File: src/rtl/regfile_wb_arbiter.sv
// Arbitrates the single regfile write port between the in-order WB (wb0) and a long-latency
// unit (wb1), registers the granted write, and tracks outstanding wb1 results per GPR.
module regfile_wb_arbiter #(
  parameter int DATA_W       = 32,
  parameter int ADDR_W       = 5,
  parameter int STARVE_LIMIT = 4
) (
  input  logic              clk,
  input  logic              resetn,
  input  logic              wb0_valid,
  output logic              wb0_ready,
  input  logic [ADDR_W-1:0] wb0_addr,
  input  logic [DATA_W-1:0] wb0_data,
  input  logic              wb1_valid,
  output logic              wb1_ready,
  input  logic [ADDR_W-1:0] wb1_addr,
  input  logic [DATA_W-1:0] wb1_data,
  input  logic              mark_valid,
  input  logic [ADDR_W-1:0] mark_addr,
  input  logic [ADDR_W-1:0] query_addr1,
  output logic              query_busy1,
  input  logic [ADDR_W-1:0] query_addr2,
  output logic              query_busy2,
  output logic              rf_w_enable,
  output logic [ADDR_W-1:0] rf_w_addr,
  output logic [DATA_W-1:0] rf_w_data
);
  localparam int NREG = 1 << ADDR_W;
  localparam int CW   = $clog2(STARVE_LIMIT + 1);

  logic [CW-1:0]     starve_cnt, starve_nxt;
  logic [NREG-1:0]   busy, busy_nxt;
  logic              force1, wb0_hs, wb1_hs, any_hs;
  logic [ADDR_W-1:0] gnt_addr;
  logic [DATA_W-1:0] gnt_data;

  // wb1 gets the port when it has waited STARVE_LIMIT cycles or wb0 is idle.
  assign force1    = (starve_cnt == CW'(STARVE_LIMIT));
  assign wb0_ready = resetn & ~force1;
  assign wb1_ready = resetn & (force1 | ~wb0_valid);
  assign wb0_hs    = wb0_valid & wb0_ready;
  assign wb1_hs    = wb1_valid & wb1_ready;
  assign any_hs    = wb0_hs | wb1_hs;
  assign gnt_addr  = wb1_hs ? wb1_addr : wb0_addr;
  assign gnt_data  = wb1_hs ? wb1_data : wb0_data;

  always_comb begin
    starve_nxt = starve_cnt;
    if (!wb1_valid || wb1_hs)
      starve_nxt = '0;
    else if (starve_cnt != CW'(STARVE_LIMIT))
      starve_nxt = starve_cnt + 1'b1;
  end

  // Clear-then-set so a fresh mark beats the retiring write to the same register.
  always_comb begin
    busy_nxt = busy;
    if (wb1_hs)
      busy_nxt[wb1_addr] = 1'b0;
    if (mark_valid)
      busy_nxt[mark_addr] = 1'b1;
    busy_nxt[0] = 1'b0;
  end

  always_ff @(posedge clk) begin
    if (!resetn) begin
      starve_cnt  <= '0;
      busy        <= '0;
      rf_w_enable <= 1'b0;
      rf_w_addr   <= '0;
      rf_w_data   <= '0;
    end else begin
      starve_cnt  <= starve_nxt;
      busy        <= busy_nxt;
      rf_w_enable <= any_hs && (gnt_addr != '0);
      if (any_hs) begin
        rf_w_addr <= gnt_addr;
        rf_w_data <= gnt_data;
      end
    end
  end

  assign query_busy1 = busy[query_addr1];
  assign query_busy2 = busy[query_addr2];
endmodule

File: config.mk
export PLATFORM = ihp-sg13g2
export DESIGN_NAME = regfile_wb_arbiter
export DESIGN_NICKNAME = d
export VERILOG_FILES = /design/src/rtl/regfile_wb_arbiter.sv
export SDC_FILE = /design/constraint.sdc
export NUM_CORES = 1
export LEC_CHECK = 0
export BUFFER_PORTS_ARGS = -buffer_cell sg13g2_buf_2
export CAP_MARGIN = 30
export CORE_ASPECT_RATIO = 0.75
export CORE_MARGIN = 20
export CORE_UTILIZATION = 40
export DETAILED_ROUTE_END_ITERATION = 6
export PLACE_DENSITY_LB_ADDON = 0.12
export SLEW_MARGIN = 20
export SYNTH_ARGS = -nofsm -noshare
export SYNTH_HDL_FRONTEND = slang
export SYNTH_SLANG_ARGS = --single-unit
export TNS_END_PERCENT = 30
File: constraint.sdc
create_clock -name clk -period 1.3 [get_ports clk]
set_input_delay 0.13 -clock clk [delete_from_list [all_inputs] [get_ports clk]]
set_output_delay 0.13 -clock clk [all_outputs]
set_load 0.01 [all_outputs]
File: ihp-sg13g2_excerpts/config.mk
# From ihp-sg13g2/config.mk (excerpt)
# The design's config.mk overrides what is set with ?=.
export DONT_USE_CELLS += \
sg13g2_lgcp_1 \
sg13g2_sighold \
sg13g2_slgcp_1 \
sg13g2_dfrbp_2
export MIN_ROUTING_LAYER    ?= Metal2
export MAX_ROUTING_LAYER    ?= Metal5
File: ihp-sg13g2_excerpts/tech.lef
# From ihp-sg13g2/lef/sg13g2_tech.lef (excerpt)
LAYER Metal2
  TYPE ROUTING ;
  DIRECTION VERTICAL ;
  PITCH 0.48 ;
  WIDTH 0.20 ;
END Metal2
LAYER Metal3
  TYPE ROUTING ;
  DIRECTION HORIZONTAL ;
  PITCH 0.42 ;
  WIDTH 0.20 ;
END Metal3
LAYER Metal4
  TYPE ROUTING ;
  DIRECTION VERTICAL ;
  PITCH 0.48 ;
  WIDTH 0.20 ;
END Metal4
LAYER Metal5
  TYPE ROUTING ;
  DIRECTION HORIZONTAL ;
  PITCH 0.42 ;
  WIDTH 0.20 ;
END Metal5
# From ihp-sg13g2/lef/sg13g2_stdcell.lef (excerpt)
SITE CoreSite
  CLASS CORE ;
  SIZE 0.48 BY 3.78 ;
END CoreSite
File: ihp-sg13g2_excerpts/setRC.tcl
# From ihp-sg13g2/setRC.tcl (excerpt)
# kohm/um and pF/um, for estimates until the routed wires are extracted.
set_layer_rc -layer Metal2 -resistance 2.53519E-03 -capacitance 1.69121E-04
set_layer_rc -layer Metal3 -resistance 1.54329E-03 -capacitance 1.82832E-04
set_layer_rc -layer Metal4 -resistance 6.31424E-04 -capacitance 1.66454E-04
set_layer_rc -layer Metal5 -resistance 6.84051E-04 -capacitance 8.57431E-05
set_wire_rc -signal -resistance 2.07259E-03 -capacitance 1.73072E-04
set_wire_rc -clock -resistance 2.48603E-03 -capacitance 1.44812E-04
File: ihp-sg13g2_excerpts/cells.lib
/* Excerpt of the cell library that the flow read, with its values unchanged. It holds, for a
   selection of cell families, the type with the most instances after synthesis of the first run. It
   also covers part of the worst setup path after synthesis of the first run. Delay tables are given
   for some arcs of that path. Of an arc's conditions, only those that set its delay on the path are
   kept. Further tables are examples, with their first few index points only. Other cells,
   attributes and tables are omitted. */
/* ihp-sg13g2/lib/sg13g2_stdcell_typ_1p20V_25C.lib */
library (sg13g2_stdcell_typ_1p20V_25C) {
  delay_model : table_lookup;
  capacitive_load_unit (1,pf);
  leakage_power_unit : "1pW";
  time_unit : "1ns";
  voltage_unit : "1V";
  nom_temperature : 25;
  nom_voltage : 1.2;
  operating_conditions (sg13g2_stdcell_typ_1p20V_25C) {
    process : 1;
    temperature : 25;
    voltage : 1.2;
  }
  lu_table_template (TIMING_DELAY_7x7ds1) {
    variable_1 : input_net_transition;
    variable_2 : total_output_net_capacitance;
  }
  power_lut_template (passive_POWER_7x1ds1) {
    variable_1 : input_transition_time;
  }
  cell (sg13g2_a21o_1) {
    area : 12.7008;
    pin (X) {
      direction : "output";
      function : "((A1*A2)+B1)";
      timing () {
        related_pin : "A2";
        timing_sense : positive_unate;
        timing_type : combinational;
        when : "!B1";
        cell_rise (TIMING_DELAY_7x7ds1) {
          index_1 ("0.0186, 0.0966, 0.174, 0.3294, 0.6408, 1.263, 2.5074");
          index_2 ("0.001, 0.0234, 0.039, 0.0648, 0.108, 0.18, 0.3");
          values ( \
            "0.0846909, 0.155278, 0.199183, 0.271057, 0.390935, 0.59023, 0.922085", \
            "0.117911, 0.188922, 0.232824, 0.304773, 0.424575, 0.62442, 0.95584", \
            "0.142171, 0.214277, 0.258252, 0.330322, 0.450171, 0.649512, 0.981379", \
            "0.17877, 0.252846, 0.296815, 0.3688, 0.488619, 0.687889, 1.01985", \
            "0.232075, 0.311295, 0.355585, 0.427341, 0.546953, 0.74658, 1.07855", \
            "0.304253, 0.394796, 0.439326, 0.510855, 0.629981, 0.829792, 1.16153", \
            "0.400099, 0.509819, 0.556676, 0.629451, 0.749362, 0.949057, 1.28164" \
          );
        }
      }
    }
    pin (A1) {
      direction : "input";
      capacitance : 0.00271758;
    }
    pin (A2) {
      direction : "input";
      capacitance : 0.00280734;
    }
    pin (B1) {
      direction : "input";
      capacitance : 0.00263163;
    }
  }
  cell (sg13g2_dfrbpq_1) {
    area : 48.9888;
    cell_leakage_power : 510.516;
    pin (Q) {
      direction : "output";
      function : "IQ";
      timing () {
        related_pin : "CLK";
        timing_sense : non_unate;
        timing_type : rising_edge;
        cell_fall (TIMING_DELAY_7x7ds1) {
          index_1 ("0.0186, 0.0966, 0.174, 0.3294, 0.6408, 1.263, 2.5074");
          index_2 ("0.001, 0.0234, 0.039, 0.0648, 0.108, 0.18, 0.3");
          values ( \
            "0.154285, 0.209118, 0.243731, 0.300859, 0.396453, 0.555453, 0.820278", \
            "0.191894, 0.246853, 0.281603, 0.338701, 0.434144, 0.593605, 0.857955", \
            "0.217177, 0.272107, 0.306819, 0.363899, 0.459339, 0.618299, 0.883161", \
            "0.253708, 0.308658, 0.343414, 0.400468, 0.495945, 0.654813, 0.919667", \
            "0.304544, 0.359502, 0.394272, 0.451322, 0.546755, 0.705678, 0.97054", \
            "0.373717, 0.428682, 0.463415, 0.520528, 0.615938, 0.774976, 1.03977", \
            "0.460282, 0.51517, 0.549932, 0.607023, 0.702482, 0.861511, 1.12629" \
          );
        }
      }
    }
    pin (CLK) {
      direction : "input";
      capacitance : 0.00276968;
      internal_power () {
        rise_power (passive_POWER_7x1ds1) {
          index_1 ("0.0186, 0.0966, 0.174");
          values ( \
            "0.0110468, 0.0106605, 0.0106869" \
          );
        }
      }
    }
    pin (D) {
      direction : "input";
      capacitance : 0.00141962;
    }
    pin (RESET_B) {
      direction : "input";
      capacitance : 0.00508666;
    }
    ff (IQ,IQN) {
      clear : "RESET_B'";
      clocked_on : "CLK";
      next_state : "D";
    }
  }
  cell (sg13g2_mux2_1) {
    area : 18.144;
    cell_leakage_power : 246.339;
    pin (X) {
      direction : "output";
      function : "(!S*A0)+(S*A1)";
    }
    pin (A0) {
      direction : "input";
      capacitance : 0.00278055;
    }
    pin (A1) {
      direction : "input";
      capacitance : 0.00288461;
    }
    pin (S) {
      direction : "input";
      capacitance : 0.00505031;
    }
  }
  cell (sg13g2_nand4_1) {
    area : 10.8864;
    pin (Y) {
      direction : "output";
      function : "!(A*B*C*D)";
      timing () {
        related_pin : "C";
        timing_sense : negative_unate;
        timing_type : combinational;
        cell_fall (TIMING_DELAY_7x7ds1) {
          index_1 ("0.0186, 0.0966, 0.174, 0.3294, 0.6408, 1.263, 2.5074");
          index_2 ("0.001, 0.0234, 0.039, 0.0648, 0.108, 0.18, 0.3");
          values ( \
            "0.0791897, 0.257114, 0.379621, 0.581898, 0.920276, 1.48483, 2.42468", \
            "0.10484, 0.287102, 0.410026, 0.612881, 0.951772, 1.51633, 2.45636", \
            "0.122763, 0.31317, 0.436788, 0.639716, 0.978718, 1.5433, 2.48382", \
            "0.149237, 0.359991, 0.487556, 0.692292, 1.03187, 1.59691, 2.53813", \
            "0.184844, 0.43981, 0.57861, 0.793643, 1.13878, 1.70466, 2.64554", \
            "0.231357, 0.56474, 0.728882, 0.968928, 1.3381, 1.91894, 2.86522", \
            "0.305536, 0.750595, 0.96008, 1.24848, 1.67121, 2.30329, 3.28792" \
          );
        }
      }
    }
    pin (A) {
      direction : "input";
      capacitance : 0.00287103;
    }
    pin (B) {
      direction : "input";
      capacitance : 0.00301034;
    }
    pin (C) {
      direction : "input";
      capacitance : 0.00302907;
    }
    pin (D) {
      direction : "input";
      capacitance : 0.00299934;
    }
  }
  cell (sg13g2_nor2_1) {
    area : 7.2576;
    cell_leakage_power : 82.9235;
    pin (Y) {
      direction : "output";
      function : "!(A+B)";
    }
    pin (A) {
      direction : "input";
      capacitance : 0.00304068;
    }
    pin (B) {
      direction : "input";
      capacitance : 0.00291906;
    }
  }
  cell (sg13g2_o21ai_1) {
    area : 9.072;
    cell_leakage_power : 126.64;
    pin (Y) {
      direction : "output";
      function : "!((A1+A2)*B1)";
    }
    pin (A1) {
      direction : "input";
      capacitance : 0.00337155;
    }
    pin (A2) {
      direction : "input";
      capacitance : 0.0033406;
    }
    pin (B1) {
      direction : "input";
      capacitance : 0.00320963;
    }
  }
}
* The excerpt's cells in the synthesized netlist of the first run
** Instances and area
- nor2_1 :: number 83, total area 602.4 um^2
- dfrbpq_1 :: number 72, total area 3527.2 um^2
- o21ai_1 :: number 46, total area 417.3 um^2
- mux2_1 :: number 45, total area 816.5 um^2
- a21o_1 :: number 1, total area 12.7 um^2
- nand4_1 :: number 1, total area 10.9 um^2
- other types (25) :: number 221, total area 2423.9 um^2
- all cells :: number 469, total area 7810.8 um^2

* Worst setup path after synthesis of the first run, arc by arc
No wires, ideal clock.
** Launch
- Path kind :: register -> register
- Clock arrival at the launching flip-flop :: 0.0000 ns
** Arcs
- dfrbpq_1 :: arc CLK->Q, edges rise->fall, slew at the input 0.0000 ns, load capacitance 0.0173 pF, arc delay 0.1853 ns, arrival at the output 0.1853 ns
- nor2_2 :: arc A->Y, edges fall->rise, slew at the input 0.0613 ns, load capacitance 0.0121 pF, arc delay 0.0873 ns, arrival at the output 0.2726 ns
- a21o_1 :: arc A2->X, edges rise->rise, slew at the input 0.0720 ns, load capacitance 0.0087 pF, arc delay 0.1318 ns, arrival at the output 0.4044 ns
- buf_8 :: arc A->X, edges rise->rise, slew at the input 0.0511 ns, load capacitance 0.0240 pF, arc delay 0.0807 ns, arrival at the output 0.4852 ns
- nand4_1 :: arc C->Y, edges rise->fall, slew at the input 0.0269 ns, load capacitance 0.0036 pF, arc delay 0.1022 ns, arrival at the output 0.5874 ns
- buf_4 :: arc A->X, edges fall->fall, slew at the input 0.0788 ns, load capacitance 0.0261 pF, arc delay 0.1089 ns, arrival at the output 0.6963 ns
- o21ai_1 :: arc A1->Y, edges fall->rise, slew at the input 0.0364 ns, load capacitance 0.0031 pF, arc delay 0.0881 ns, arrival at the output 0.7844 ns
- a21oi_1 :: arc A2->Y, edges rise->fall, slew at the input 0.0831 ns, load capacitance 0.0014 pF, arc delay 0.0695 ns, arrival at the output 0.8538 ns
** At the end point
- Arrival :: 0.8538 ns
- Data required time :: 1.1740 ns
- Slack :: 0.3202 ns

==> results.md, run 1 <==
* Max clock buf depth at 2
* Synth Warn # at 1
* R2r endpoint: busy[27]
* Post-route ant nets at 0
* Clock skew at 0.00278 ns
* Tapcell count at 0
* Worst slew margin at 0.886
* DRC at 0
* Critical Path RT at 1.17 ns
* CP Capture Type: output port
* Final Cycle Share at 0.952
* TritonCTS Buffers at 17
* Initial DRC count at 181
* Most frequent cell after synthesis: nor2_1
* RSZ-0062 raised after global routing: true
* Htree depth at 4
* Port bufs at 135
* Most frequent cells after synthesis: nor2_1, dfrbpq_1, o21ai_1
* Sum Neg Setup Slack at 0 ns
* RD Place Congestion at 0.546
* Die W at 201 µm
* Leak at 590 nW
* Max-slew violations at 0
* Max_cap viols at 0
* Global-route wire length before repair at 29300 µm
* Worst reg2reg setup slack at 0.14 ns
* Vias per cell at 5.60
* R2R cell count at 6
* Failing checks: max-fanout violations
* Syn avg cell area at 16.7 µm²
* Fin crit period at 1.24 ns
* Startpoint types: register
* Post-synth top flop: dfrbpq_1
* Grt ovf at 0
* Full die area at 32400 µm²
* Initial antenna violation count at 0
* Yosys reg bits at 72
* Final Setup Violations at 0
* Hold WC Path Type: in -> reg
* Fmax at 808 MHz
* Synthesized instance count at 469
* Critical Path End: query_busy1
* Largest net degree at the start of global routing at 17
* Max-fanout violation count at 1
* Worst-margin pin slew at 0.286 ns
* Synth top area cells: dfrbpq_1, mux2_1, nor2_1, mux4_1, o21ai_1
* Core Footprint at 18800 µm²
* Placed Cells at 681
* # fillers at 1062
* CTS tree: built
* Synth Cell Area at 7810 µm²
* Tot GR Track Use at 0.0799
* Type of the worst setup path: reg -> out
* Rows at 31
* Status: complete, but fails checks
* Nets at 796
* Via count at 3965
* Reg-to-Reg Start: starve_cnt[0]
* CTS Sinks at 72
* Worst endpoint data arrival time at 1.11 ns
* Sequential area share after synthesis at 0.452
* Pwr dens at 624 nW/µm²
* Distinct cells, synth at 31
* Wirelength, routed at 18900 µm
* Share of the synthesized area in the top cell type at 0.452
* Hold violation count in the final report at 0
* Pre-antenna DRT Iters at 4
* Per-cell routed wire length at 26.7 µm
* Clk pin slew, worst setup/hold paths at 0.03 ns
* Crit Path Max Fanout at 4
* Worst ir drop on vdd at 0.0181 V
* Number of global-route vias before repair at 4308
* Share of cells above drive strength 1 at 0.249
* Clock Latency Late Sink at 0.29 ns
* Die Y-Extent at 161 µm
* Fin Hold WS at 0.0242 ns
* Initial Util at 0.415
* Root buffer cell: buf_8
* Crit path from: busy[2]
* Final Non-Filler Cells at 708
* IO Count at 136
* Area leader, netlist: dfrbpq_1
* Area grow syn2layout at 32.8%
* Final HPWL DP at 15600 µm
* Diodes inserted at 0
-- per-layer routing --
metal / share of wire / track usage / up-vias / routed length, µm
Metal1: - / - / 2114 / -
Metal2: 0.52 / 0.192 / 1787 / 9770
Metal3: 0.46 / 0.133 / 59 / 8790
Metal4: 0.017 / 0 / 5 / 318
Metal5: 0.0016 / 0 / - / 31
-- sequential cells by signal, summed over array words and instances (netlist names) --
name	flops
rf_w_data	32
busy	31
rf_w_addr	5
starve_cnt	3
rf_w_enable	1
-- through the flow --
stage | power, mW | area [µm²] | util | setup WS [ns]
3_3_place_gp | 3.86 | 9530 | 0.506 | 0.164
2_1_floorplan | 3.60 | 8330 | - | 0.320
4_1_cts | 6.51 | 10300 | 0.548 | 0.00675
6_report | 6.47 | 10400 | 0.551 | 0.0624
3_5_place_dp | 3.86 | 9530 | 0.506 | 0.116
5_1_grt | 6.68 | 10400 | 0.551 | -0.0408
-- final cells by class --
| type | count | area [µm²] | share of cell area |
|---|---|---|---|
| clock buffers | 17 | 749 | 0.0722 |
| clock inverters | 8 | 43.5 | 0.00420 |
| inverters | 7 | 38.1 | 0.00367 |
| multi-input cells | 351 | 3890 | 0.375 |
| flip-flops and latches | 72 | 3540 | 0.341 |
| tie cells | 72 | 523 | 0.0504 |
| repair buffers | 181 | 1600 | 0.154 |
-- timing repair --
action                                  4_1_cts  5_1_grt
resized for setup                             2       11
pin swaps                                     0        4
hold buffers                                  0        0
setup buffers                                 0        2
endpoints found under the setup margin        1       11
cloned                                        0        0
-- where the power goes --
group,switching (mW),internal (mW)
registers,0.0520,3.15
logic,0.317,0.335
clock network,0.762,1.86
-- layout by cell type (no fill, tap or decap), types with 11 or more instances in the layout --
cell type  instances
buf_16            16
buf_1             34
mux4_1            13
tiehi             72
a21oi_1           18
mux2_1            45
nor2_1            83
o21ai_1           46
buf_2            144
nor3_1            41
nand3_1           20
dfrbpq_1          66
nand2_1           22
inv_1             15
and2_1            14
nand2b_1          11
-- worst min path at each step --
| stage | startpoint | endpoint | cells past startpoint |
|---|---|---|---|
| 3_3_place_gp | starve_cnt[0] | starve_cnt[0] | 1 |
| 2_1_floorplan | wb0_valid | starve_cnt[1] | 2 |
| 4_1_cts | wb0_data[6] | rf_w_data[6] | 3 |
| 5_1_grt | wb0_data[28] | rf_w_data[28] | 3 |
| 3_5_place_dp | busy[29] | busy[29] | 2 |
| 6_report | wb0_valid | starve_cnt[1] | 3 |
-- logic make-up (layout without fill, tap and decap cells) --
group	Yosys count	count (layout)	synth area share
and+or+nand+nor	218	218	0.236
other	1	72	0.000929
buffers and inverters	45	213	0.0504
xor gates and xnor gates	1	1	0.00186
AOI/OAI and AO/OA	74	74	0.0908
DFF	72	72	0.452
muxes	58	58	0.168
-- critical path: stages, from the launching register on --
cell and delay, ns:
dfrbpq_2 0.20, mux2_1 0.13, a221oi_1 0.14, nor3_1 0.06
a22oi_1 0.09, nand3_1 0.09, buf_2 0.10
(Power assumes the default switching activity.)
==> run 2, diff against run 1 <==
--- a/config.mk
+++ b/config.mk
@@ -10,6 +10,7 @@
 export CORE_ASPECT_RATIO = 0.75
 export CORE_MARGIN = 20
 export CORE_UTILIZATION = 40
+export CTS_BUF_LIST = sg13g2_buf_4
 export DETAILED_ROUTE_END_ITERATION = 6
 export PLACE_DENSITY_LB_ADDON = 0.12
 export SLEW_MARGIN = 20
==> run 2 against run 1 <==
The run still ends with max-fanout violations unresolved. Sequential share of layout area up 1.7 points. Non-clock buffer count up 3. Critical path depth unchanged. Worst setup slack worse by 0.018 ns. Register-to-register slack about the same. Die area unchanged. Power down 25%. Clock skew up 0.0013 ns. Combinational power about the same.
==> results.md, run 2 (synthesized netlist as in run 1, its figures left out) <==
* IO Count at 136
* Root buffer cell: buf_4
* Global-route wire length before repair at 29000 µm
* Port bufs at 135
* Final Cycle Share at 0.966
* Max-slew violations at 0
* Final Setup Violations at 0
* Number of global-route vias before repair at 4293
* Cell family with most CP delay: multiplexers
* Startpoint types: register
* Worst ir drop on vdd at 0.00503 V
* Final HPWL DP at 15600 µm
* Crit-path slowest cell: dfrbpq_2
* Utilization after layout at 0.526
* Worst-margin pin slew at 0.282 ns
* Worst endpoint data arrival time at 1.13 ns
* CP Capture Type: output port
* Clk pin slew, worst setup/hold paths at 0.04 ns
* Type of the worst setup path: reg -> out
* Post-route ant nets at 0
* RSZ-0062 raised after global routing: true
* Grt ovf at 0
* Crit Path Max Fanout at 3
* Hold WC Path Type: in -> reg
* Top Registers: rf_w_data: 32 flops, busy: 31 flops, rf_w_addr: 5 flops
* Largest net degree at the start of global routing at 17
* Nets at 799
* Rows at 31
* Sw power at 0.899 mW
* Initial antenna violation count at 0
* Fmax at 796 MHz
* Tot GR Track Use at 0.0789
* Pre-antenna DRT Iters at 4
* Max-fanout violation count at 1
* Failing checks: max-fanout violations
* P_int at 3.97 mW
* Sequential power share at 0.655
* Core Footprint at 18800 µm²
* Critical Path RT at 1.17 ns
* Fin area at 9910 µm²
* Worst slack, placed at 0.116 ns
* Placed Cells at 681
* Htree depth at 4
* RD Place Congestion at 0.546
* Clock Latency Late Sink at 0.28 ns
* Worst slew margin at 0.888
* Die Y-Extent at 161 µm
* Status: complete, but fails checks
* Clock skew at 0.00410 ns
* Clock share of power at 0.211
* Max clock buf depth at 2
* Most flops, register: rf_w_data
* Fin crit period at 1.26 ns
* Wirelength, routed at 18800 µm
* Commonest non-fill, non-tap cells in the layout: buf_2, nor2_1, tiehi
* DRC at 0
* Share of cells above drive strength 1 at 0.250
* Max reg flops at 32
* CTS Sinks at 72
* Combinational Power Share at 0.134
* Final Non-Filler Cells at 711
* Switch share at 0.185
* Initial Util at 0.415
* CP bufs+invs at 2
* Diodes inserted at 0
* PnR worst setup slack at 0.0443 ns
* CP max stage delay at 0.20 ns
* Vias per cell at 5.53
* Leak at 603 nW
* Pwr dens at 491 nW/µm²
* TritonCTS Buffers at 17
* Via count at 3932
* Hold violation count in the final report at 0
* Crit-path cells: buf_1 -> mux2_1 -> mux4_1 -> a22oi_1 -> nand3_1 -> buf_2
* Max_cap viols at 0
* CTS tree: built
* Leading cell type in the layout, fill and taps excluded: buf_2
* Full die area at 32400 µm²
* DP Area at 9530 µm²
* Tapcell count at 0
* Per-cell routed wire length at 26.5 µm
* Sum Neg Setup Slack at 0 ns
* Die W at 201 µm
* Initial DRC count at 165
* Area grow syn2layout at 26.8%
run 2: through the flow:
| stage | power (mW) | hold slack, ns |
|---|---|---|
| 6_report | 4.87 | 0.0298 |
| 5_1_grt | 5.06 | 0.00324 |
| 4_1_cts | 4.89 | 0.0104 |
| 3_5_place_dp | 3.86 | 0.303 |
| 3_3_place_gp | 3.86 | 0.299 |
| 2_1_floorplan | 3.60 | 0.224 |
run 2: area by class of cell:
cell class / instances / area, µm²
inverter: 7 / 38.1
fill: 1097 / 8940
clock inverter: 8 / 43.5
timing repair buffer: 184 / 1630
sequential: 72 / 3540
multi-input combinational: 351 / 3890
tie: 72 / 523
clock buffer: 17 / 247
run 2: repair_timing:
item	CTS	global route
resized for setup	2	13
pin swaps	0	2
endpoints found under the setup margin	1	7
setup buffers	0	4
hold buffers	0	1
endpoints found under the hold margin	0	1
run 2: path summary, 6_finish.rpt:
check             cells past startpoint  slack (ns)       endpoint     startpoint
setup reg to reg                      6        0.14  rf_w_data[26]  starve_cnt[0]
hold reg to reg                       1        0.30  starve_cnt[0]  starve_cnt[0]
hold / removal                        3        0.03  starve_cnt[1]      wb0_valid
setup / recovery                      6        0.04    query_busy1       busy[23]
run 2: per-layer routing:
metal / up-vias / global-route usage / wire (µm)
Metal1: 2115 / - / -
Metal2: 1766 / 0.184 / 9790
Metal3: 47 / 0.136 / 8810
Metal4: 4 / 0 / 211
Metal5: - / 0 / 14
run 2: worst register-to-register path, stage by stage (launching register included):
cell and delay (ns):
dfrbpq_2 0.21, nor2_2 0.09, a21o_1 0.18, buf_1 0.19
buf_1 0.20, nor2_1 0.07, nor3_1 0.09
run 2: power groups by stage:
stage	clock network, mW	logic (mW)	registers (mW)
6_report	1.03	0.653	3.19
5_1_grt	1.15	0.720	3.19
4_1_cts	1.06	0.644	3.19
3_5_place_dp	0	0.640	3.22
3_3_place_gp	0	0.636	3.22
2_1_floorplan	0	0.379	3.22
